$ cat config.mk
export PLATFORM = asap7
export DESIGN_NAME = adder_arbiter
export DESIGN_NICKNAME = d
export VERILOG_FILES = /design/src/rtl/adder_arbiter.sv
export SDC_FILE = /design/constraint.sdc
export NUM_CORES = 1
export LEC_CHECK = 0
export ABC_AREA = 1
export ABC_CLOCK_PERIOD_IN_PS = 900
export BUFFER_PORTS_ARGS = -buffer_cell BUFx4_ASAP7_75t_R
export CORE_UTILIZATION = 45
export CORNER = WC
export CTS_CLUSTER_SIZE = 12
export DETAILED_ROUTE_END_ITERATION = 10
export PLACE_DENSITY = 0.73
export SYNTH_ARGS = -nofsm -noshare
export SYNTH_HDL_FRONTEND = slang
export SYNTH_SLANG_ARGS = --single-unit
export TNS_END_PERCENT = 100
$ cat constraint.sdc
# times in ps, capacitances in fF
create_clock -name clk -period 900 [get_ports clk]
set_clock_uncertainty 20 [all_clocks]
set_input_delay 90 -clock clk [delete_from_list [all_inputs] [get_ports clk]]
set_output_delay 90 -clock clk [all_outputs]
set_load 0.5 [all_outputs]
$ cat src/rtl/adder_arbiter.sv
// -----------------------------------------------------------------------------
// adder_arbiter
//
// Purpose:
//   Shares a single DATA_WIDTH-bit adder among NUM_REQ requesters. A
//   round-robin arbiter picks one valid requester per cycle. Its operands are
//   summed combinationally, and the sum is captured into a one-deep result
//   register that has a valid/ready response port.
//
// Parameters:
//   DATA_WIDTH  operand/result width in bits (default 32)
//   NUM_REQ     number of requesters; power of two, 2..8 (default 4)
//   ID_W        $clog2(NUM_REQ), requester ID width (derived, not overridable)
//
// Ports:
//   clk        system clock, rising-edge active
//   rst_n      asynchronous active-low reset
//   req_valid  per-requester operand valid
//   req_ready  per-requester accept; one-hot or zero, forced 0 during reset
//   req_a      operand A, requester i in [i*DATA_WIDTH +: DATA_WIDTH]
//   req_b      operand B, same packing as req_a
//   rsp_valid  result register holds a valid sum
//   rsp_ready  consumer accepts the result
//   rsp_data   a+b mod 2^DATA_WIDTH
//   rsp_id     index of the requester that produced rsp_data
//   grant_cnt  (ADDER_ARB_STATS_EN only) NUM_REQ x 16-bit saturating
//              per-requester transfer counters, requester i in [i*16 +: 16]
//
// Build option:
//   ADDER_ARB_STATS_EN  when defined, adds grant_cnt and its counters.
//
// FSM states:
//   state | meaning
//   EMPTY | result register holds no valid sum (rsp_valid = 0)
//   FULL  | result register holds a valid sum waiting for rsp_ready
// -----------------------------------------------------------------------------
module adder_arbiter #(
  parameter  int DATA_WIDTH = 32,
  parameter  int NUM_REQ    = 4,
  localparam int ID_W       = $clog2(NUM_REQ)
) (
  input  logic                          clk,
  input  logic                          rst_n,
  input  logic [NUM_REQ-1:0]            req_valid,
  output logic [NUM_REQ-1:0]            req_ready,
  input  logic [NUM_REQ*DATA_WIDTH-1:0] req_a,
  input  logic [NUM_REQ*DATA_WIDTH-1:0] req_b,
  output logic                          rsp_valid,
  input  logic                          rsp_ready,
  output logic [DATA_WIDTH-1:0]         rsp_data,
  output logic [ID_W-1:0]               rsp_id
`ifdef ADDER_ARB_STATS_EN
  ,
  output logic [NUM_REQ*16-1:0]         grant_cnt
`endif
);

  typedef enum logic {
    EMPTY = 1'b0,
    FULL  = 1'b1
  } state_e;

  state_e                state_q, state_d;
  logic [DATA_WIDTH-1:0] rsp_data_q, rsp_data_d;
  logic [ID_W-1:0]       rsp_id_q, rsp_id_d;
  logic [ID_W-1:0]       rr_ptr_q, rr_ptr_d;

  logic [DATA_WIDTH-1:0] op_a [NUM_REQ];
  logic [DATA_WIDTH-1:0] op_b [NUM_REQ];

  logic                  can_accept;
  logic                  grant_found;
  logic [ID_W-1:0]       grant_idx;
  logic [ID_W-1:0]       scan_idx;
  logic                  xfer;
  logic [DATA_WIDTH-1:0] sum;

  // Unpack the flat operand buses into per-requester words.
  always_comb begin
    for (int i = 0; i < NUM_REQ; i++) begin
      op_a[i] = req_a[i*DATA_WIDTH +: DATA_WIDTH];
      op_b[i] = req_b[i*DATA_WIDTH +: DATA_WIDTH];
    end
  end

  // The register can take a new sum when empty, or when the held sum is being
  // drained on this same edge (no bubble between back-to-back results).
  assign can_accept = (state_q == EMPTY) || rsp_ready;

  // Round-robin scan starting at rr_ptr. NUM_REQ is a power of two, so the
  // ID_W-bit add wraps modulo NUM_REQ without an explicit compare.
  always_comb begin
    grant_found = 1'b0;
    grant_idx   = '0;
    scan_idx    = '0;
    for (int k = 0; k < NUM_REQ; k++) begin
      scan_idx = rr_ptr_q + ID_W'(k);
      if (!grant_found && req_valid[scan_idx]) begin
        grant_found = 1'b1;
        grant_idx   = scan_idx;
      end
    end
  end

  // State flops are held by the async reset, so xfer need not see rst_n.
  // The ready output, however, must read 0 while reset is asserted.
  assign xfer = grant_found && can_accept;

  always_comb begin
    req_ready = '0;
    if (xfer) begin
      req_ready[grant_idx] = rst_n;
    end
  end

  // The shared adder; the carry out is intentionally dropped.
  assign sum = op_a[grant_idx] + op_b[grant_idx];

  // Next-state / result-register logic.
  always_comb begin
    state_d    = state_q;
    rsp_data_d = rsp_data_q;
    rsp_id_d   = rsp_id_q;
    rr_ptr_d   = rr_ptr_q;

    case (state_q)
      EMPTY: begin
        if (xfer) begin
          state_d = FULL;
        end
      end
      FULL: begin
        // Drain and refill on the same edge keeps the state FULL.
        if (rsp_ready && !xfer) begin
          state_d = EMPTY;
        end
      end
      default: begin
        state_d = EMPTY;
      end
    endcase

    // The priority pointer moves only on a transfer, so idle cycles keep it.
    if (xfer) begin
      rsp_data_d = sum;
      rsp_id_d   = grant_idx;
      rr_ptr_d   = grant_idx + ID_W'(1);
    end
  end

  always_ff @(posedge clk or negedge rst_n) begin
    if (!rst_n) begin
      state_q    <= EMPTY;
      rsp_data_q <= '0;
      rsp_id_q   <= '0;
      rr_ptr_q   <= '0;
    end else begin
      state_q    <= state_d;
      rsp_data_q <= rsp_data_d;
      rsp_id_q   <= rsp_id_d;
      rr_ptr_q   <= rr_ptr_d;
    end
  end

  assign rsp_valid = (state_q == FULL);
  assign rsp_data  = rsp_data_q;
  assign rsp_id    = rsp_id_q;

`ifdef ADDER_ARB_STATS_EN
  logic [15:0] grant_cnt_q [NUM_REQ];
  logic [15:0] grant_cnt_d [NUM_REQ];

  // Per-requester counters saturate at 0xFFFF instead of wrapping.
  always_comb begin
    for (int i = 0; i < NUM_REQ; i++) begin
      grant_cnt_d[i] = grant_cnt_q[i];
      if (xfer && (grant_idx == ID_W'(i)) && (grant_cnt_q[i] != 16'hFFFF)) begin
        grant_cnt_d[i] = grant_cnt_q[i] + 16'd1;
      end
    end
  end

  always_ff @(posedge clk or negedge rst_n) begin
    if (!rst_n) begin
      for (int i = 0; i < NUM_REQ; i++) begin
        grant_cnt_q[i] <= '0;
      end
    end else begin
      for (int i = 0; i < NUM_REQ; i++) begin
        grant_cnt_q[i] <= grant_cnt_d[i];
      end
    end
  end

  always_comb begin
    grant_cnt = '0;
    for (int i = 0; i < NUM_REQ; i++) begin
      grant_cnt[i*16 +: 16] = grant_cnt_q[i];
    end
  end
`endif

endmodule
==> impl_metrics.csv, run 1 <==
group,metric,value,unit
worst_setup_path,path_class,"register to register",
floorplan,fp.dieH,20.0,um
synth,syn_avg_cell_area,0.0966,um^2
timing,hold_viol,0,
floorplan,die_w,20.0,um
clock_tree,tritoncts,"done",
flow_run,maxCapViolations,0,
status,status,"finished with violations",
synth,synth_warnings,1,
route,first_pass_iters,4,
timing,timing.final.crit_share,101,%
synth,synth_common_cells,"INVx1, NOR2x1, OAI21x1, NAND2x1, AOI21x1",
route,drtIter0Drc,142,
place,gp_congestion,0.636,
timing,setup_slack,-12.6,ps
timing,finalCriticalPeriod,913,ps
worst_setup_path,start_kind,"register",
layout,fillers,1714,
route,drc,0,
timing,slew_violations,0,
global_routing,grt_pass1_vias,12800,
synth,async_reset_ff_share,100,%
worst_setup_path,path_delay_family,"buffers and inverters",
clock_tree,cts_made_buffers,5,
synth,synthDistinctLibCells,29,
global_routing,grt_max_degree,44,
worst_setup_path,endpoint_kind,"register",
place,dp_cells,2037,
layout,fin_nets,2268,
worst_setup_path,cp.required,931,ps
layout,final_cell_count_no_fill,2136,
floorplan,core,320,um^2
synth,ys_ff_latch,37,
global_routing,grt_usage,11.8,%
synth,yosysMostFrequentCell,"INVx1",
timing,relSlewSlack,30.4,%
route,ant_nets,0,
global_routing,grt_first_pass_wirelength,6170,um
route,post_drt_wl_per_cell,1.92,um
layout,drive_gt1_share,34.7,%
clock_tree,clock_path_buffers,2,
route,drt-vias-per-instance,6.35,
clock_tree,root_buffer,"BUFx4",
floorplan,rows,66,
worst_setup_path,cp_slowest_stage_delay,105,ps
timing,setup_viol,8,
synth,synth_flop_cell,"DFFASRHQNx1",
clock_tree,h-tree-depth,2,
route,drt_wl_total,4110,um
timing,fmax,1.10,GHz
synth,synth-seq-area-share,9.59,%
synth,synthCells,1514,
worst_setup_path,cp_cell_sequence,"BUFx6f, INVx5, NOR2x1, NOR2x1, NOR2x1, OAI21x1, NAND2x2, BUFx16f, BUFx6f, AOI21x1, OAI21x1, NAND2x1, XNOR2x2, BUFx6f, NOR2x2, NAND2x2, NOR2x1, INVx1, OAI21x1, INVx1, AOI21x1, OAI21x1, NAND2x1",
clock_tree,cts.sinks,37,
layout,diodes,0,
global_routing,grt_overflow,0,
worst_setup_path,crit_path_max_fanout,33,
floorplan,start_util,45.7,%
timing,finalSetupTns,-59.3,ps
worst_setup_path,critPathArrivalTime,944,ps
worst_setup_path,cp_num_buf_inv,7,
place,place_hpwl,3530,um
floorplan,dieArea,401,um^2
status,violations,"negative setup slack",
timing,rsz0062_at_grt,"true",
clock_tree,hold_buffers,0,
layout,area_growth,39.8,%
clock_tree,cts.clk_slew.worst_paths,34,ps
floorplan,io_pins,302,
route,vias,13600,
synth,yosys.area.top_type,"OAI21x1",
synth,netlist.area_leader.share,17.5,%
timing,holdWs,13.6,ps
synth,synthTopCellsByArea,"OAI21x1, AOI21x1, NOR2x1",
synth,synth_area,146,um^2
timing,worstMarginPinSlew,223,ps
place,io_buffer_count,301,
worst_setup_path,slowest_stage,"DFFASRHQNx1",
hold_path,hp-class,"primary input to async pin",
clock_tree,worstSkewPairLatency,80,ps
## stage by stage
| stage | area (um^2) | setup slack [ps] | utilization, % |
|---|---|---|---|
| final | 205 | -12.6 | 63.8 |
| after global routing | 205 | -34.4 | 63.8 |
| after CTS | 190 | -0.350 | 59.3 |
| after detailed placement | 188 | -10.3 | 58.6 |
| after global placement | 188 | -1.95 | 58.6 |
| after floorplan | 149 | -1.10 | - |
## cells in the final DEF, fill, tap and decap left out, drive strengths merged, types with 3 or more instances in the layout
master and instances:
AO22 3, OA21 7, XNOR2 27, AND3 4, NAND2 206, AOI21 202
TIEHI 37, BUF 521, OAI21 220, XOR2 50, NOR2 259, NAND3 4
OR2 6, DFFASRHQN 37, AND2 10, INV 381, NOR3 4, AO21 19
## sequential cells by signal, indices dropped and copies added, names as in the netlist
signal / count
rsp_id: 2
rsp_data: 32
rsp_valid: 1
rr_ptr_q: 2
## final cells by class
| type | instances | area, um^2 | area share [%] |
|---|---|---|---|
| inverter | 381 | 16.9 | 8.26 |
| tie | 37 | 1.62 | 0.791 |
| tap | 132 | 3.85 | 1.88 |
| clock buffer | 7 | 0.758 | 0.371 |
| multi-input combinational | 1028 | 113 | 55.2 |
| timing repair buffer | 514 | 54.6 | 26.7 |
| sequential | 37 | 14.0 | 6.86 |
## timing repair
| item | CTS | global route |
|---|---|---|
| setup endpoints to repair | 15 | 23 |
| setup buffers | 2 | 75 |
| pin swaps | 3 | 86 |
| gates cloned | 0 | 15 |
| gates resized for setup | 29 | 151 |
## final timing paths
kind,depth (start not counted),slack (ps),end,start
max,23,-13,rsp_data[26],rr_ptr_q[0]
min,1,14,rsp_data[17],rst_n
max reg2reg,23,-13,rsp_data[26],rr_ptr_q[0]
min reg2reg,1,66,rsp_id[0],rsp_id[0]
max in group asynchronous,1,800,rr_ptr_q[0],rst_n
min in group clk,3,53,rsp_valid,rsp_ready
## layer usage
metal	routed length, um	global-route usage, %	vias to the layer above
M6	0	0	0
M5	220	3.69	0
M1	-	-	5509
M3	1960	23.4	876
M4	550	4.87	182
M7	0	0	-
M2	1380	25.5	6986
## cells by family (layout without fill, tap and decap cells)
group | count (synthesis) | count (layout) | synth area share (%)
other | 1 | 37 | 0.0299
flip-flops | 37 | 37 | 9.59
AO/OA/AOI/OAI | 455 | 455 | 36.0
AND/OR/NAND/NOR | 495 | 495 | 30.2
XOR/XNOR | 77 | 77 | 8.45
buffers and inverters | 448 | 902 | 15.6
adder cells (fa/ha/maj) | 1 | 1 | 0.140
Power of run 1 is left out: the tool's default activity adds up to more than one toggle a clock period on the data nets, which glitch-free logic cannot reach.
==> inputs of run 2 (changes only) <==
--- a/config.mk
+++ b/config.mk
@@ -5,14 +5,13 @@
 export SDC_FILE = /design/constraint.sdc
 export NUM_CORES = 1
 export LEC_CHECK = 0
-export ABC_AREA = 1
 export ABC_CLOCK_PERIOD_IN_PS = 900
 export BUFFER_PORTS_ARGS = -buffer_cell BUFx4_ASAP7_75t_R
 export CORE_UTILIZATION = 45
 export CORNER = WC
 export CTS_CLUSTER_SIZE = 12
 export DETAILED_ROUTE_END_ITERATION = 10
-export PLACE_DENSITY = 0.73
+export PLACE_DENSITY = 0.78
 export SYNTH_ARGS = -nofsm -noshare
 export SYNTH_HDL_FRONTEND = slang
 export SYNTH_SLANG_ARGS = --single-unit
==> run 2 against run 1 <==
Against the previous run: the run now ends clean; sequential share of layout area rose by 4.0 points; sequential cell count did not move; register-to-register slack improved by 37 ps; global-route usage rose by 0.68 points.
==> impl_metrics.csv, run 2 <==
group,metric,value,unit
clock_tree,tritoncts,"done",
timing,hold_viol,0,
worst_setup_path,path_delay_family,"compound AO/OA/AOI/OAI gates",
route,m4_length,434,um
synth,synthCells,885,
route,post_drt_wl_per_cell,2.25,um
route,drt-vias-per-instance,7.47,
worst_setup_path,critPathLaunch,"rr_ptr_q[1]",
route,drt_wl_total,2930,um
flow_run,maxCapViolations,0,
clock_tree,cts.clk_slew.worst_paths,33,ps
place,io_buffer_count,301,
route,ant_nets,0,
synth,synth-seq-area-share,14.7,%
power_and_ir_drop,leakage,1.53,uW
layout,fillers,1239,
timing,rsz0062_at_grt,"false",
timing,setup_viol,0,
layout,layout_common_cells,"BUFx4, AND3x1, AND2x2",
power_and_ir_drop,p_per_area,6070,nW/um^2
worst_setup_path,cp_cell_sequence,"AND2x2, AO21x2, AO211x2, BUFx6f, BUFx2, AND3x1, OR4x1, OA211x2, AO21x1, OA22x2, AO21x1, AO221x1, OA222x2, OA211x2",
worst_setup_path,crit_path_max_fanout,25,
floorplan,dieArea,274,um^2
floorplan,start_util,45.9,%
global_routing,grt_pass1_vias,9043,
floorplan,core,208,um^2
clock_tree,root_buffer,"BUFx4",
synth,yosysMostFrequentCell,"AND3x1",
route,vias,9712,
worst_setup_path,cp.required,954,ps
global_routing,grt_overflow,0,
synth,synth_flop_cell,"DFFASRHQNx1",
timing,fmax,1.14,GHz
floorplan,fp.dieH,16.6,um
route,top_layer,"M5",
worst_setup_path,slowest_stage,"DFFASRHQNx1",
place,gp_congestion,0.637,
layout,final_common_cell,"BUFx4",
global_routing,grt_max_degree,42,
synth,async_reset_ff_share,100,%
route,wl_m2,1010,um
status,status,"finished, final reports clean",
synth,synth_common_cells,"AND3x1, AND2x2, INVx1, AO21x1, OR4x1",
layout,largest_register_ffs,32,
route,first_pass_iters,4,
layout,drive_gt1_share,48.9,%
worst_setup_path,path_class,"register to register",
synth,synth_area,95.5,um^2
power_and_ir_drop,ir_drop,2.07,mV
timing,relSlewSlack,35.8,%
worst_setup_path,start_kind,"register",
clock_tree,cts_made_buffers,5,
hold_path,hp-class,"primary input to async pin",
synth,synthDistinctLibCells,40,
clock_tree,worstSkewPairLatency,80,ps
floorplan,io_pins,302,
worst_setup_path,r2r-start,"rr_ptr_q[1]",
timing,worstMarginPinSlew,206,ps
layout,fin_nets,1458,
worst_setup_path,cp_slowest_stage_delay,111,ps
clock_tree,cts.sinks,37,
layout,final_util,62.3,%
floorplan,rows,53,
route,wl_m3,1250,um
route,drtIter0Drc,317,
timing,finalCriticalPeriod,875,ps
synth,netlist.area_leader.share,18.7,%
layout,diodes,0,
synth,synthTopCellsByArea,"AND3x1, DFFASRHQNx1, AND2x2",
worst_setup_path,cp_num_buf_inv,2,
synth,yosys.area.top_type,"AND3x1",
layout,area_growth,35.7,%
timing,finalSetupTns,0,ps
clock_tree,h-tree-depth,2,
clock_tree,hold_buffers,0,
synth,ys_ff_latch,37,
global_routing,grt_first_pass_wirelength,4500,um
worst_setup_path,endpoint_kind,"register",
power_and_ir_drop,finalPower,786,uW
timing,timing.final.crit_share,97.3,%
route,drc,0,
clock_tree,clock_path_buffers,2,
synth,syn_avg_cell_area,0.108,um^2
synth,synth_warnings,1,
worst_setup_path,critPathArrivalTime,930,ps
timing,slew_violations,0,
global_routing,grt_usage,12.5,%
place,place_hpwl,2510,um
floorplan,die_w,16.6,um
run 2: changes by cell type after synthesis, sizes merged, moves of 25 or more:
cell	change
AO21	+39
OA21	+32
INV	-311
NAND2	-168
OAI21	-216
AOI21	-195
OR4	+53
AND4	+25
OR3	+39
AND2	+80
NOR2	-253
AND3	+200
run 2: kinds of logic (layout without fill, tap and decap cells):
kind of cell | after synthesis | in the layout | share of synthesized area, %
AND/OR/NAND/NOR | 482 | 482 | 46.2
AO/OA/AOI/OAI | 157 | 157 | 18.7
buffers and inverters | 135 | 409 | 8.61
XOR/XNOR | 55 | 55 | 9.24
flip-flops | 37 | 37 | 14.7
adder cells (fa/ha/maj) | 18 | 18 | 2.55
other | 1 | 37 | 0.0458
run 2: power breakdown:
part / switching (uW) / internal [uW]
Combinational: 308 / 365
Clock: 12.3 / 17.3
Sequential: 12.4 / 69.3
Total: 332 / 452
run 2: final cells by class:
class,instances,area [um^2],area share [%]
repair buffers,331,33.5,25.9
well taps,106,3.09,2.39
flip-flops and latches,37,14.0,10.8
inverters,70,3.06,2.36
clock buffers,8,1.06,0.821
multi-input cells,712,73.2,56.5
tie cells,37,1.62,1.25
run 2: stage by stage:
step,std cells,hold WS (ps),cell area [um^2],setup WS [ps]
finish,1301,15.4,130,24.5
global route,1301,15.4,130,1.31
detailed placement,1291,79.6,128,16.9
CTS,1299,16.2,129,8.38
global placement,1291,77.4,128,26.3
floorplan,921,41.8,97.0,41.8
run 2: timing repair:
action | 4_1_cts | 5_1_grt
endpoints found under the setup margin | 0 | 13
endpoints found under the hold margin | 0 | 0
gates resized for setup | 0 | 1
setup buffers | 0 | 2
run 2: worst paths after layout:
path	to	slack (ps)	cells past startpoint
worst max-delay path	rsp_data[31]	25	14
worst min-delay path	rsp_data[15]	15	1
worst max register to register	rsp_data[31]	25	14
worst min register to register	rsp_data[26]	79	1
max in group asynchronous	rsp_data[5]	805	1
min in group clk	rsp_valid	33	3
run 2: routing by layer:
layer	track usage [%]	vias to the layer above
M5	6.15	0
M1	-	3757
M2	27.6	4964
M3	22.0	791
M4	5.98	200
M6	0	0
M7	0	-
(Power assumes the default switching activity.)
